[src/rtl/x_scope_dump_if.sv]
// Signal bundle between the scope-dump sequencer and its neighbours: run control,
// micro-scope capture/read port and UART TX byte port.
interface x_scope_dump_if #(
    parameter int AW = 11
);
    logic          i_go;
    logic          i_abort;
    logic          o_busy;
    logic          o_done;
    logic          o_scope_start;
    logic          i_scope_busy;
    logic          o_scope_ren;
    logic [AW-1:0] o_scope_raddr;
    logic [31:0]   i_scope_rdata;
    logic [7:0]    o_tx_data;
    logic          o_tx_valid;
    logic          i_tx_accept;

    // master: the environment (host control, scope, UART); slave: the sequencer
    modport master (
        output i_go, i_abort, i_scope_busy, i_scope_rdata, i_tx_accept,
        input  o_busy, o_done, o_scope_start, o_scope_ren, o_scope_raddr,
               o_tx_data, o_tx_valid
    );

    modport slave (
        input  i_go, i_abort, i_scope_busy, i_scope_rdata, i_tx_accept,
        output o_busy, o_done, o_scope_start, o_scope_ren, o_scope_raddr,
               o_tx_data, o_tx_valid
    );
endinterface

[src/rtl/x_scope_dump.sv]
// Micro-scope readback sequencer: triggers a capture, then streams words 0..DEPTH-1 to the UART TX, LSB first.
// Define X_SCOPE_DUMP_HDR_EN to prefix each dump with the header bytes 0xA5, DEPTH[7:0], DEPTH[15:8].
//
// state   | meaning
// IDLE    | waiting for go
// START   | scope start pulse
// WAIT_HI | waiting for scope busy to rise; timeout treats capture as done
// WAIT_LO | waiting for scope capture to finish
// HDR     | header bytes (header build only)
// READ    | read-enable pulse for the current address
// LAT     | waiting out read latency, then capture the word
// SEND    | four bytes of the captured word to the UART
module x_scope_dump #(
    parameter int DEPTH   = 2048,
    parameter int AW      = 11,
    parameter int RD_LAT  = 1,
    parameter int BUSY_TO = 15
) (
    input logic           i_clk,
    input logic           i_rst,
    x_scope_dump_if.slave bus
);
    localparam int TMAX = (BUSY_TO > RD_LAT) ? BUSY_TO : RD_LAT;
    localparam int TW   = (TMAX > 1) ? $clog2(TMAX) : 1;
    localparam logic [AW-1:0] LAST_ADDR = AW'(DEPTH - 1);
`ifdef X_SCOPE_DUMP_HDR_EN
    localparam logic [15:0] DEPTH_W = 16'(DEPTH);
`endif

    typedef enum logic [2:0] {
        S_IDLE,
        S_START,
        S_WAIT_HI,
        S_WAIT_LO,
`ifdef X_SCOPE_DUMP_HDR_EN
        S_HDR,
`endif
        S_READ,
        S_LAT,
        S_SEND
    } state_t;

    state_t        state;
    logic [AW-1:0] addr;
    logic [1:0]    idx;
    logic [TW-1:0] tmr;
    logic [31:0]   word_buf;
    logic          abort_pend;
    logic          done_r;
    logic          start_r;
    logic          ren_r;
    logic          valid_r;
    logic [7:0]    data_r;
    logic [1:0]    idx_nxt;
    logic          take;
    logic          capture_done;

    assign idx_nxt      = idx + 2'd1;
    assign take         = valid_r & bus.i_tx_accept;
    assign capture_done = !bus.i_scope_busy && ((state == S_WAIT_LO) || (tmr == '0));

    always_ff @(posedge i_clk or negedge i_rst) begin
        if (!i_rst) begin
            state      <= S_IDLE;
            addr       <= '0;
            idx        <= 2'd0;
            tmr        <= '0;
            word_buf   <= 32'd0;
            abort_pend <= 1'b0;
            done_r     <= 1'b0;
            start_r    <= 1'b0;
            ren_r      <= 1'b0;
            valid_r    <= 1'b0;
            data_r     <= 8'd0;
        end else begin
            done_r  <= 1'b0;
            start_r <= 1'b0;
            ren_r   <= 1'b0;
            case (state)
                S_IDLE: begin
                    // abort is not looked at here, so go wins over a simultaneous abort
                    if (bus.i_go) begin
                        state      <= S_START;
                        start_r    <= 1'b1;
                        addr       <= '0;
                        idx        <= 2'd0;
                        abort_pend <= 1'b0;
                    end
                end
                S_START: begin
                    if (bus.i_abort) begin
                        state <= S_IDLE;
                    end else begin
                        state <= S_WAIT_HI;
                        tmr   <= TW'(BUSY_TO - 1);
                    end
                end
                S_WAIT_HI, S_WAIT_LO: begin
                    if (bus.i_abort) begin
                        state <= S_IDLE;
                    end else if (capture_done) begin
`ifdef X_SCOPE_DUMP_HDR_EN
                        state   <= S_HDR;
                        data_r  <= 8'hA5;
                        valid_r <= 1'b1;
                        idx     <= 2'd0;
`else
                        state <= S_READ;
                        ren_r <= 1'b1;
`endif
                    end else if (state == S_WAIT_HI) begin
                        if (bus.i_scope_busy) state <= S_WAIT_LO;
                        else                  tmr   <= tmr - 1'b1;
                    end
                end
`ifdef X_SCOPE_DUMP_HDR_EN
                S_HDR: begin
                    if (take) begin
                        if (abort_pend || bus.i_abort) begin
                            state   <= S_IDLE;
                            valid_r <= 1'b0;
                        end else if (idx == 2'd2) begin
                            state   <= S_READ;
                            valid_r <= 1'b0;
                            ren_r   <= 1'b1;
                            idx     <= 2'd0;
                        end else begin
                            idx    <= idx_nxt;
                            data_r <= (idx == 2'd0) ? DEPTH_W[7:0] : DEPTH_W[15:8];
                        end
                    end else if (bus.i_abort) begin
                        abort_pend <= 1'b1;
                    end
                end
`endif
                S_READ: begin
                    if (bus.i_abort) begin
                        state <= S_IDLE;
                    end else begin
                        state <= S_LAT;
                        tmr   <= TW'(RD_LAT - 1);
                    end
                end
                S_LAT: begin
                    if (bus.i_abort) begin
                        state <= S_IDLE;
                    end else if (tmr == '0) begin
                        state    <= S_SEND;
                        word_buf <= bus.i_scope_rdata;
                        data_r   <= bus.i_scope_rdata[7:0];
                        valid_r  <= 1'b1;
                        idx      <= 2'd0;
                    end else begin
                        tmr <= tmr - 1'b1;
                    end
                end
                S_SEND: begin
                    // an abort seen while a byte is pending takes effect once that byte is accepted
                    if (take) begin
                        if (abort_pend || bus.i_abort) begin
                            state   <= S_IDLE;
                            valid_r <= 1'b0;
                        end else if (idx == 2'd3) begin
                            valid_r <= 1'b0;
                            if (addr == LAST_ADDR) begin
                                state  <= S_IDLE;
                                done_r <= 1'b1;
                            end else begin
                                state <= S_READ;
                                addr  <= addr + 1'b1;
                                ren_r <= 1'b1;
                            end
                        end else begin
                            idx    <= idx_nxt;
                            data_r <= word_buf[{idx_nxt, 3'b000} +: 8];
                        end
                    end else if (bus.i_abort) begin
                        abort_pend <= 1'b1;
                    end
                end
                default: state <= S_IDLE;
            endcase
        end
    end

    assign bus.o_busy        = (state != S_IDLE);
    assign bus.o_done        = done_r;
    assign bus.o_scope_start = start_r;
    assign bus.o_scope_ren   = ren_r;
    assign bus.o_scope_raddr = addr;
    assign bus.o_tx_data     = data_r;
    assign bus.o_tx_valid    = valid_r;
endmodule
[src/flat_wrapper.sv]
// flat-port wrapper written by rule: the top's interface ports become plain ports
module x_scope_dump_flat 
#(
    parameter int DEPTH   = 2048,
    parameter int AW      = 11,
    parameter int RD_LAT  = 1,
    parameter int BUSY_TO = 15
)
  (i_clk, i_rst, bus_i_go, bus_i_abort, bus_i_scope_busy, bus_i_scope_rdata, bus_i_tx_accept, bus_o_busy, bus_o_done, bus_o_scope_start, bus_o_scope_ren, bus_o_scope_raddr, bus_o_tx_data, bus_o_tx_valid);
  x_scope_dump_if #(.AW(AW)) bus_i ();
  input logic i_clk;
  input logic i_rst;
  input wire logic [$bits(bus_i.i_go)-1:0] bus_i_go;
  input wire logic [$bits(bus_i.i_abort)-1:0] bus_i_abort;
  input wire logic [$bits(bus_i.i_scope_busy)-1:0] bus_i_scope_busy;
  input wire logic [$bits(bus_i.i_scope_rdata)-1:0] bus_i_scope_rdata;
  input wire logic [$bits(bus_i.i_tx_accept)-1:0] bus_i_tx_accept;
  output wire logic [$bits(bus_i.o_busy)-1:0] bus_o_busy;
  output wire logic [$bits(bus_i.o_done)-1:0] bus_o_done;
  output wire logic [$bits(bus_i.o_scope_start)-1:0] bus_o_scope_start;
  output wire logic [$bits(bus_i.o_scope_ren)-1:0] bus_o_scope_ren;
  output wire logic [$bits(bus_i.o_scope_raddr)-1:0] bus_o_scope_raddr;
  output wire logic [$bits(bus_i.o_tx_data)-1:0] bus_o_tx_data;
  output wire logic [$bits(bus_i.o_tx_valid)-1:0] bus_o_tx_valid;
  assign bus_i.i_go = bus_i_go;
  assign bus_i.i_abort = bus_i_abort;
  assign bus_i.i_scope_busy = bus_i_scope_busy;
  assign bus_i.i_scope_rdata = bus_i_scope_rdata;
  assign bus_i.i_tx_accept = bus_i_tx_accept;
  assign bus_o_busy = bus_i.o_busy;
  assign bus_o_done = bus_i.o_done;
  assign bus_o_scope_start = bus_i.o_scope_start;
  assign bus_o_scope_ren = bus_i.o_scope_ren;
  assign bus_o_scope_raddr = bus_i.o_scope_raddr;
  assign bus_o_tx_data = bus_i.o_tx_data;
  assign bus_o_tx_valid = bus_i.o_tx_valid;
  x_scope_dump #(.DEPTH(DEPTH), .AW(AW), .RD_LAT(RD_LAT), .BUSY_TO(BUSY_TO)) u_core (.i_clk(i_clk), .i_rst(i_rst), .bus(bus_i));
endmodule
[config.mk]
export PLATFORM = asap7
export DESIGN_NAME = x_scope_dump_flat
export DESIGN_NICKNAME = d
export VERILOG_FILES = /design/src/rtl/x_scope_dump_if.sv /design/src/rtl/x_scope_dump.sv /design/src/flat_wrapper.sv
export SDC_FILE = /design/constraint.sdc
export NUM_CORES = 1
export LEC_CHECK = 0
export ABC_CLOCK_PERIOD_IN_PS = 500
export BUFFER_PORTS_ARGS = -buffer_cell BUFx3_ASAP7_75t_R
export CORE_MARGIN = 1.5
export CORE_UTILIZATION = 52
export CORNER = WC
export DETAILED_ROUTE_END_ITERATION = 12
export PLACE_DENSITY = 0.78
export SETUP_SLACK_MARGIN = 30.0
export SYNTH_ARGS = -nofsm -noshare
export SYNTH_HDL_FRONTEND = slang
export SYNTH_SLANG_ARGS = --single-unit
[constraint.sdc]
# times in ps, capacitances in fF
create_clock -name i_clk -period 500 [get_ports i_clk]
set_input_delay 100 -clock i_clk [delete_from_list [all_inputs] [get_ports i_clk]]
set_output_delay 100 -clock i_clk [all_outputs]
set_load 1 [all_outputs]
; Yosys cells after proc, flatten, opt, wreduce, memory -nomap -nowiden
; Index checks and enable logic that the tools add are counted.
[word_totals]
out_inout_bits = 24
input_bits = 38
elab_cells = 132
reg_bits = 65
[op_classes]
add_sub_neg = 3
n_shift = 1
n_reduce_logical = 20
bitwise = 2
eq_ne = 29
n_mux = 66
[op_table]
columns = operator, n
row1 = 11-bit 2-to-1 mux, 5
row2 = 8-bit 2-to-1 mux, 5
row3 = 3-bit 2-to-1 mux, 12
row4 = 4-bit 2-to-1 mux, 8
row5 = 32-bit by 6-bit indexed part select with 8-bit output, 1
row6 = "2-bit != test, second input constant", 13
row7 = 11-bit case mux with 2 select lines, 1
row8 = 1-bit 2-to-1 mux, 21
row9 = 3-bit case mux with 6 select lines, 1
row10 = 6-bit AND reduction, 3
row11 = 4-bit case mux with 4 select lines, 1
row12 = 8-bit case mux with 2 select lines, 1
row13 = 2-bit 2-to-1 mux, 7
row14 = "11-bit by 1-bit adder with 11-bit output, second input constant", 1
row15 = "11-bit equality test, second input constant", 1
row16 = "3-bit equality test, second input constant", 3
row17 = 9-bit AND reduction, 1
row18 = "2-bit by 1-bit != test with 1-bit output, second input constant", 4
row19 = 7-bit AND reduction, 1
row20 = "3-bit by 2-bit equality test with 1-bit output, second input constant", 2
row21 = 1-bit case mux with 2 select lines, 3
row22 = 2-bit case mux with 3 select lines, 1
row23 = 3-bit nonzero test, 2
row24 = 5-bit AND reduction, 1
row25 = other kinds (20), 22

; Logic depth before layout (Yosys ltp)
; Gate-level depths: netlist (run 1).
[depth]
depth_word = 6
mapped_depth = 8
mapped_depth_nobuf = 5

; Least setup slack after synthesis (run 1)
; No wires, ideal clock.
[synth_timing]
path_kind = flip-flop to flip-flop
startpoint = register u_core.addr[1] (netlist: u_core.bus.o_scope_raddr[1])
endpoint = register u_core.addr[0] (netlist: u_core.bus.o_scope_raddr[0])
arrival_time_ps = 445.7
stages_incl_launch_ff = 9
synth_period_minus_slack_ps = 484.4
required_ps = 461.3
setup_slack_ps = 15.6
path_cell_list = DFFASRHQNx1 > OR5x1 > BUFx6f > OR4x1 > OA211x2 > BUFx12f > BUFx12f > OR2x4 > OAI21x1
[synth_between]
elab_chain_len = 3
[synth_lines]
columns = item, line_no
row1 = from (decl), x_scope_dump.sv:44  ; logic [AW-1:0] addr;
row2 = from (signal assigned), x_scope_dump.sv:170  ; addr <= addr + 1'b1;
row3 = 11-bit equality test, x_scope_dump.sv:165  ; if (addr == LAST_ADDR) begin
row4 = 2-bit != test (no source line), -
row5 = 6-bit AND reduction (no source line), -
; Every way passes these cells.
; A chain may end at the register's enable or synchronous reset.

; Final worst setup path (run 1)
[layout_timing]
startpoint = register u_core.state[0]
endpoint = register u_core.addr[0] (netlist: u_core.bus.o_scope_raddr[0])
[layout_between]
elab_chain_len = 3
[layout_lines]
columns = item, line_no
row1 = from (decl), x_scope_dump.sv:43  ; state_t state;
row2 = from (signal assigned), x_scope_dump.sv:64  ; state <= S_IDLE;
row3 = from (signal assigned), x_scope_dump.sv:83  ; state <= S_START;
row4 = from (signal assigned), x_scope_dump.sv:92  ; state <= S_IDLE;
row5 = 3-bit equality test or 3-bit logical NOT (tied branches), x_scope_dump.sv:79  ; case (state)
row6 = 2-bit by 1-bit != test with 1-bit output (no source line) (tied with other cells), -
row7 = 6-bit AND reduction (no source line), -
; Parallel ways exist; a longest one is shown, timed or not.

==> results_dict.tcl, run 1 <==
set metrics [dict create \
    drtAntennaViolNets 0 \
    synthDistinctLibCells 39 \
    p_seq_share_pct 37.0 \
    min_path_type "in2reg" \
    rows 37 \
    status "finished clean" \
    synthSimpleGateAreaFrac_pct 20.8 \
    m2Wirelength_um 411 \
    ys_ff_latch 65 \
    multiInputGateArea_um2 25.9 \
    yosys_warnings 1 \
    dieArea_um2 177 \
    leakage_uw 0.677 \
    first_iter_violations 103 \
    drc 0 \
    slew_viol_final 0 \
    cts_root_buf "BUFx2" \
    hold_viol_final 0 \
    p_sw_share_pct 35.7 \
    numPortBuffers 61 \
    fin_crit_ps 464 \
    tightest_slew_ps 228 \
    maxCapViolations 0 \
    synthCells 393 \
    arrival_ps 528 \
    powerDensity_nw_per_um2 8710 \
    critPathMaxFanout 8 \
    cts_tree "built" \
    coreArea_um2 102 \
    p_int_uw 375 \
    dp_hpwl_um 833 \
    synthAdderAreaFrac_pct 0 \
    pwr-share-comb_pct 49.8 \
    rsz0062_at_grt "yes" \
    synth_comb_area_leader "compound AO/OA/AOI/OAI gates" \
    dr.pass1.iters 4 \
    antenna_cells 0 \
    start_util_pct 53.8 \
    regArea_um2 24.6 \
    path_class "reg2reg" \
    cts_max_path_buffers 2 \
    cts_made_buffers 9 \
    nets 574 \
    grt_pass1_vias 3785 \
    viasPerCell 6.83 \
    drive_above_1_share_pct 32.3 \
    cp-end-kind "flop" \
    clkTransAtPathRegs_ps 53 \
    yosysSeqAreaShare_pct 44.7 \
    fmax_mhz 2160 \
    fillers 539 \
    die_y_um 13.3 \
    pwr-share-clk_pct 13.2 \
    grtUsageTotal_pct 7.67 \
    clkSinkCount 65 \
    gp_congestion 0.533 \
    wl_per_cell_um 1.82 \
    grt-ovfl-total 0 \
    wirelength_um 1110 \
    pin_count 62 \
    placed_cell_area_um2 64.6 \
    start_kind "flop" \
    grt_start_max_net_pins 48 \
    synth_compound_area_share_pct 25.7 \
    vdd_drop_max_mv 3.20 \
    clk_latency_ps 97 \
    synthXorXnorAreaFrac_pct 0.291 \
    post-route-period-util_pct 92.7 \
    dr_wl_m3_um 518 \
    stdcell_area_um2 67.1 \
    clock_skew_ps 9.48 \
    num_vias 4184 \
    ctsHoldBuffers 0 \
    grt_pass1_wl_um 1800 \
    setup-violations-final 0 \
    relSlewSlack_pct 28.9 \
    die_w_um 13.3 \
    area_growth_pct 21.8 \
    wl_m4_um 133 \
    worstPathRequired_ps 565 \
    power_switching_uw 208 \
    finish.utilization_pct 65.5 \
    synth_area_um2 55.1 \
    setup_tns_ps 0 \
    synth_area_per_cell_um2 0.140 \
    htree_levels 3 \
]
[power groups by stage]
stage / clock, µW / sequential [µW] / combinational, µW
2_1_floorplan: 0 / 212 / 240
3_3_place_gp: 0 / 220 / 274
3_5_place_dp: 0 / 220 / 278
4_1_cts: 77.5 / 215 / 286
5_1_grt: 81.7 / 219 / 306
6_report: 77.1 / 216 / 291
[cells in the final DEF (no fill, tap or decap), types with 2 or more instances in the layout]
cell / instances
AND2x2: 9
AND3x1: 9
AND4x1: 8
AO211x2: 2
AO21x1: 51
AO221x1: 2
AO22x1: 2
AO32x1: 4
AOI21x1: 11
BUFx10: 3
BUFx2: 32
BUFx3: 70
BUFx6f: 2
DFFASRHQNx1: 65
INVx1: 41
INVx2: 3
NAND2x1: 19
NOR2x1: 39
OA211x2: 5
OA21x2: 26
OA222x2: 5
OA22x2: 2
OAI21x1: 13
OAI22x1: 2
OR2x2: 3
OR2x4: 2
OR3x1: 27
OR4x1: 2
OR5x1: 3
TIEHIx1: 65
[critical path, stage by stage, from the launching register on]
cell and delay, ps:
DFFASRHQNx1 111, BUFx2 51, AND4x1 35, OR4x1 57, OA211x2 73, BUFx3 49
OR2x6 44, OAI21x1 12
[metrics by stage]
step	hold slack [ps]	instances	worst slack [ps]	power (µW)
finish	21.1	613	36.4	584
global route	11.5	613	27.6	606
CTS	20.9	610	31.1	579
detailed placement	93.3	586	28.9	498
global placement	88.2	586	36.5	494
floorplan	71.8	457	20.1	452
[synth_stat cells, drive strengths merged]
master     count  share of area, %
DFFASRHQN     65                45
AO21          51               8.1
INV           44               3.5
NOR2          40               6.4
BUF           27               4.8
OR3           27               4.3
OA21          26               4.8
NAND2         20               3.3
OAI21         13               2.8
AOI21         11               2.3
AND2           9               1.4
AND3           9               1.4
AND4           9               1.7
OR2            6               1.1
OA211          5               1.1
OA222          5               1.6
AO32           4              0.85
OR5            3              0.64
AO211          2              0.85
AO221          2              0.53
AO22           2              0.48
OA22           2              0.53
OAI22          2              0.53
OR4            2              0.37
AND5           1              0.21
AO31           1              0.42
AOI22          1              0.26
OA31           1              0.40
OA33           1              0.26
TIEHI          1             0.079
XNOR2          1              0.29
[metal layers]
layer	up-vias	track usage (%)	share of wire, %
M7	-	0	0
M4	45	2.57	12
M1	1574	-	-
M2	2252	18.0	37
M3	313	14.3	47
M6	0	0	0
M5	0	3.03	4.4
[logic make-up (layout without fill, tap and decap cells)]
family / count (synthesis) / after routing
AO/OA/AOI/OAI: 129 / 129
AND/OR/NAND/NOR: 126 / 126
buffers and inverters: 71 / 153
flip-flops: 65 / 65
other: 1 / 65
XOR/XNOR: 1 / 1
[registers in the layout, summed over array words and instances, names as in the netlist, 2 cells and up]
name                      count
u_core.tmr                    4
u_core.bus.o_scope_raddr     11
u_core.state                  3
u_core.word_buf              32
u_core.bus.o_tx_data          8
u_core.idx                    2
[area by class of cell]
class | count | share of cell area [%]
multi-input combinational | 256 | 38.6
timing repair buffer | 95 | 12.1
inverter | 44 | 2.93
clock buffer | 13 | 2.00
tie | 65 | 4.24
sequential | 65 | 36.7
clock inverter | 1 | 0.130
tap | 74 | 3.22
[what timing repair did]
| item | CTS | global route |
|---|---|---|
| setup buffers | 10 | 3 |
| gates resized for setup | 1 | 5 |
| pin swaps | 1 | 1 |
| cloned | 0 | 0 |
| endpoints found under the setup margin | 6 | 2 |
[worst paths after layout]
check | start | endpoint | slack (ps) | cells after the start
max | u_core.state[0] | u_core.bus.o_scope_raddr[0] | 36 | 7
min | bus_i_scope_rdata[31] | u_core.word_buf[31] | 21 | 2
max reg2reg | u_core.state[0] | u_core.bus.o_scope_raddr[0] | 36 | 7
min reg2reg | u_core.bus.o_tx_data[3] | u_core.bus.o_tx_data[3] | 101 | 2
max in group asynchronous | i_rst | u_core.word_buf[21] | 319 | 2
min in group asynchronous | i_rst | u_core.bus.o_scope_start | 31 | 1
Power figures use the tool's default switching activity.
==> run 2: changes to the inputs <==
--- a/config.mk
+++ b/config.mk
@@ -6,11 +6,11 @@
 export NUM_CORES = 1
 export LEC_CHECK = 0
-export ABC_CLOCK_PERIOD_IN_PS = 500
+export ABC_CLOCK_PERIOD_IN_PS = 595
 export BUFFER_PORTS_ARGS = -buffer_cell BUFx3_ASAP7_75t_R
 export CORE_MARGIN = 1.5
-export CORE_UTILIZATION = 52
+export CORE_UTILIZATION = 62
 export CORNER = WC
 export DETAILED_ROUTE_END_ITERATION = 12
-export PLACE_DENSITY = 0.78
+export PLACE_DENSITY = 0.87
 export SETUP_SLACK_MARGIN = 30.0
 export SYNTH_ARGS = -nofsm -noshare
==> constraint.sdc (replaced) <==
# times in ps, capacitances in fF
create_clock -name i_clk -period 595 [get_ports i_clk]
set_input_delay 89.25 -clock i_clk [delete_from_list [all_inputs] [get_ports i_clk]]
set_output_delay 89.25 -clock i_clk [all_outputs]
set_load 1 [all_outputs]
==> run 2 against run 1 <==
- critical path type is now reg2out
- sequential share of layout area is 0.57 points higher
- critical endpoint is now bus_o_busy
- largest power group unchanged
- global-route usage is 0.80 points higher
- flip-flop and latch count stayed put
- clock power is 23% lower
==> results_dict.tcl, run 2 (synthesized netlist as in run 1, its figures left out) <==
set metrics [dict create \
    drive_above_1_share_pct 31.1 \
    startpoint "u_core.state[0]" \
    dr_wl_m3_um 515 \
    placed_cell_area_um2 63.5 \
    drtAntennaViolNets 0 \
    dieArea_um2 154 \
    grt-ovfl-total 0 \
    vdd_drop_max_mv 2.22 \
    cts_max_path_buffers 2 \
    worstPathRequired_ps 506 \
    dr.pass1.iters 3 \
    hold_viol_final 0 \
    stdcell_area_um2 66.1 \
    leakage_uw 0.645 \
    htree_levels 3 \
    start_util_pct 63.9 \
    relSlewSlack_pct 18.6 \
    grtUsageTotal_pct 8.46 \
    area_growth_pct 19.9 \
    die_w_um 12.4 \
    grt_pass1_wl_um 1720 \
    clkSinkCount 65 \
    tightest_slew_ps 260 \
    wl_m4_um 149 \
    post-cts-setup-buffers 0 \
    rows 34 \
    cts_tree "built" \
    critPathMaxFanout 12 \
    start_kind "flop" \
    wl_per_cell_um 1.81 \
    fmax_mhz 1840 \
    setup-violations-final 0 \
    numPortBuffers 61 \
    setup_tns_ps 0 \
    ctsHoldBuffers 0 \
    timing.rr.start "u_core.state[0]" \
    clkTransAtPathRegs_ps 59 \
    min_path_type "in2reg" \
    powerDensity_nw_per_um2 7160 \
    grt_pass1_vias 3587 \
    drc 0 \
    gp_congestion 0.520 \
    m2Wirelength_um 384 \
    nets 566 \
    cts_resized 0 \
    slew_viol_final 0 \
    post-route-period-util_pct 91.3 \
    regMostFlops "u_core.word_buf" \
    arrival_ps 454 \
    rsz0062_at_grt "no" \
    clk_latency_ps 101 \
    clock_skew_ps 11.9 \
    grt_start_max_net_pins 55 \
    layout_common_cells "DFFASRHQNx1 (65), TIEHIx1 (65), BUFx3 (63)" \
    fillers 459 \
    rrSetupSlack_ps 72 \
    pin_count 62 \
    viasPerCell 6.94 \
    fin_crit_ps 543 \
    wirelength_um 1090 \
    die_y_um 12.4 \
    cp-end-kind "primary output" \
    min_from "bus_i_scope_rdata[26]" \
    num_vias 4169 \
    coreArea_um2 86.3 \
    cts_root_buf "BUFx2" \
    dp_hpwl_um 804 \
    status "finished clean" \
    largest_register_ffs 32 \
    maxCapViolations 0 \
    cts_made_buffers 9 \
    path_class "reg2out" \
    antenna_cells 0 \
    first_iter_violations 164 \
    dr.max_layer_used "M5" \
]
==> run 2: changes by cell type in the layout (fill, tap and decap cells not counted), moves of 2 or more <==
cell | previous run | this run
INVx5 | 0 | 3
INVx3 | 0 | 2
BUFx3 | 70 | 63
BUFx10 | 3 | 0
==> run 2: worst max-delay path, cell delays in order (launching register included) <==
cell and delay, ps:
DFFASRHQNx1 154, INVx1 49, BUFx2 61, OR3x1 58, BUFx3 33
==> run 2: path summary, 6_finish.rpt <==
check / to / cells past startpoint
hold / removal: u_core.word_buf[26] / 2
hold reg to reg: u_core.bus.o_scope_raddr[7] / 1
setup reg to reg: u_core.bus.o_tx_data[7] / 5
min in group asynchronous: u_core.word_buf[11] / 1
setup / recovery: bus_o_busy / 4
max in group asynchronous: u_core.state[1] / 2
==> run 2: area by class of cell <==
type                       count  area (µm²)  area share, %
tap                           68        1.98           3.00
inverter                      44        1.95           2.96
timing repair buffer          87        7.33           11.1
sequential                    65        24.6           37.3
clock inverter                 7       0.860           1.30
clock buffer                   9       0.656          0.993
tie                           65        2.84           4.30
multi-input combinational    256        25.8           39.1
==> run 2: metrics by stage <==
stage          hold WS, ps  util [%]  setup slack [ps]  power, µW  instances
2_1_floorplan         61.0         -               111        379        457
3_3_place_gp          89.1      73.6               106        408        570
3_5_place_dp          95.4      73.6              85.7        413        570
4_1_cts               4.10      75.3              55.1        470        586
5_1_grt              0.745      76.6              36.3        489        601
6_report              7.57      76.6              51.7        473        601
==> run 2: metal layers <==
metal	GRT usage (%)	up-vias
M6	0	0
M4	2.57	39
M2	20.6	2254
M3	15.8	316
M5	2.80	0
M1	-	1560
M7	0	-
==> run 2: power by group <==
| group | switching, µW | leakage [µW] | internal, µW |
|---|---|---|---|
| Sequential | 34.5 | 0.158 | 152 |
| Combinational | 103 | 0.467 | 124 |
| Clock | 41.9 | 0.0192 | 17.7 |
| Total | 179 | 0.645 | 293 |
==> run 3: changes to the inputs <==
--- a/config.mk
+++ b/config.mk
@@ -12,4 +12,5 @@
 export CORNER = WC
 export DETAILED_ROUTE_END_ITERATION = 12
+export HOLD_SLACK_MARGIN = 5.0
 export PLACE_DENSITY = 0.87
 export SETUP_SLACK_MARGIN = 30.0
--- a/constraint.sdc
+++ b/constraint.sdc
@@ -3,3 +3,3 @@
 set_input_delay 89.25 -clock i_clk [delete_from_list [all_inputs] [get_ports i_clk]]
 set_output_delay 89.25 -clock i_clk [all_outputs]
-set_load 1 [all_outputs]
+set_load 0.5 [all_outputs]
==> run 3 against run 2 <==
- flip-flop and latch count unchanged
- sequential share of layout area down 0.49 points
- clock power hardly changed
- wire length is 1.4% higher
- combinational power is essentially flat
- register-to-register slack hardly changed
- via count up 1.4%
- power about the same
- largest cell class unchanged
- largest power group unchanged
- sequential power is essentially flat
- critical path depth unchanged
- clock-buffer cell count did not move
==> results_dict.tcl, run 3 (synthesized netlist as in run 1, its figures left out) <==
set metrics [dict create \
    power_switching_uw 178 \
    clk_latency_ps 102 \
    grtUsageTotal_pct 8.53 \
    relSlewSlack_pct 23.2 \
    area_growth_pct 21.5 \
    status "finished clean" \
    cts_root_buf "BUFx2" \
    path_class "reg2out" \
    dr_wl_m3_um 527 \
    p_seq_share_pct 39.4 \
    min_path_type "in2reg" \
    dp_hpwl_um 804 \
    largest_register_ffs 32 \
    grt-ovfl-total 0 \
    cp-end-kind "primary output" \
    cts_made_buffers 9 \
    wl_per_cell_um 1.80 \
    arrival_ps 452 \
    antenna_cells 0 \
    setup-violations-final 0 \
    rsz0062_at_grt "no" \
    maxCapViolations 0 \
    cts_max_path_buffers 2 \
    placed_cell_area_um2 63.5 \
    leakage_uw 0.656 \
    powerDensity_nw_per_um2 7060 \
    coreArea_um2 86.3 \
    gp_congestion 0.520 \
    drc 0 \
    setup_tns_ps 0 \
    dieArea_um2 154 \
    drtAntennaViolNets 0 \
    crit_buf_inv 3 \
    dp_worst_setup_slack_ps 85.7 \
    start_kind "flop" \
    crit_path_top_delay_cell "DFFASRHQNx1" \
    pwr-share-comb_pct 47.9 \
    worstPathRequired_ps 506 \
    clkSinkCount 65 \
    layout_common_cells "DFFASRHQNx1 (65), TIEHIx1 (65), BUFx3 (63)" \
    die_y_um 12.4 \
    cp_slowest_stage_delay_ps 153 \
    num_vias 4229 \
    post-cts-setup-buffers 0 \
    critPathMaxFanout 12 \
    power_uw 473 \
    start_util_pct 63.9 \
    clock_skew_ps 12.4 \
    post-route-period-util_pct 90.9 \
    htree_levels 3 \
    fin_crit_ps 541 \
    viasPerCell 6.90 \
    grt_pass1_wl_um 1730 \
    rows 34 \
    m2Wirelength_um 376 \
    numPortBuffers 61 \
    fmax_mhz 1850 \
    grt_start_max_net_pins 55 \
    p_sw_share_pct 37.7 \
    finalWorstSetupSlack_ps 54.2 \
    grt_pass1_vias 3616 \
    cts_resized 0 \
    worst_hold_slack_ps 10.9 \
    path_cells "INVx1 > BUFx2 > OR3x1 > BUFx3" \
    drive_above_1_share_pct 32.7 \
    clkTransAtPathRegs_ps 54 \
    cts_tree "built" \
    first_iter_violations 159 \
    pwr-share-clk_pct 12.6 \
    stdcell_area_um2 67.0 \
    tightest_slew_ps 246 \
    wl_m4_um 159 \
    vdd_drop_max_mv 2.25 \
    regMostFlops "u_core.word_buf" \
    nets 578 \
    p_int_uw 294 \
    crit_family "flip-flops" \
    slew_viol_final 0 \
    hold_viol_final 0 \
    ctsHoldBuffers 7 \
    wirelength_um 1100 \
    pin_count 62 \
    dr.pass1.iters 4 \
    die_w_um 12.4 \
]
-- run 3: changes by cell type in the layout (fill, tap and decap cells not counted) --
cell,delta
BUFx2,+12
-- run 3: area by class of cell --
cell class | count | area, µm²
multi-input combinational | 256 | 25.8
tie | 65 | 2.84
clock buffer | 9 | 0.656
sequential | 65 | 24.6
clock inverter | 7 | 0.860
inverter | 44 | 1.95
fill | 446 | 19.3
tap | 68 | 1.98
timing repair buffer | 99 | 8.21
-- run 3: through the flow --
stage	std cells	utilization, %
4_1_cts	593	75.9
3_3_place_gp	570	73.6
5_1_grt	613	77.6
6_report	613	77.6
2_1_floorplan	457	-
3_5_place_dp	570	73.6
-- run 3: worst register-to-register path, stage delays in order, from the launching register on --
cell and delay, ps:
DFFASRHQNx1 155, INVx1 50, AND3x1 67, AO32x1 90, NOR2x1 97, AOI21x1 33
-- run 3: path summary, 6_finish.rpt --
check / from / to / slack, ps / cells after the start
setup / recovery: u_core.state[0] / bus_o_busy / 54 / 4
hold / removal: bus_i_scope_rdata[16] / u_core.word_buf[16] / 11 / 2
setup reg to reg: u_core.state[0] / u_core.bus.o_tx_data[7] / 73 / 5
hold reg to reg: u_core.bus.o_scope_raddr[7] / u_core.bus.o_scope_raddr[7] / 91 / 1
max in group asynchronous: i_rst / u_core.state[1] / 411 / 2
min in group asynchronous: i_rst / u_core.word_buf[27] / 24 / 1
-- run 3: power groups by stage --
stage	clock network, µW	registers [µW]	logic, µW
floorplan	0	178	199
global placement	0	188	218
detailed placement	0	188	222
CTS	59.3	186	223
global route	62.7	189	236
finish	59.7	186	227
-- run 3: per-layer routing --
layer / part of all wire, % / track usage (%) / vias up
M1: - / - / 1584
M2: 34 / 20.7 / 2265
M3: 48 / 16.0 / 343
M4: 14 / 2.59 / 37
M5: 3.7 / 2.80 / 0
M6: 0 / 0 / 0
M7: 0 / 0 / -
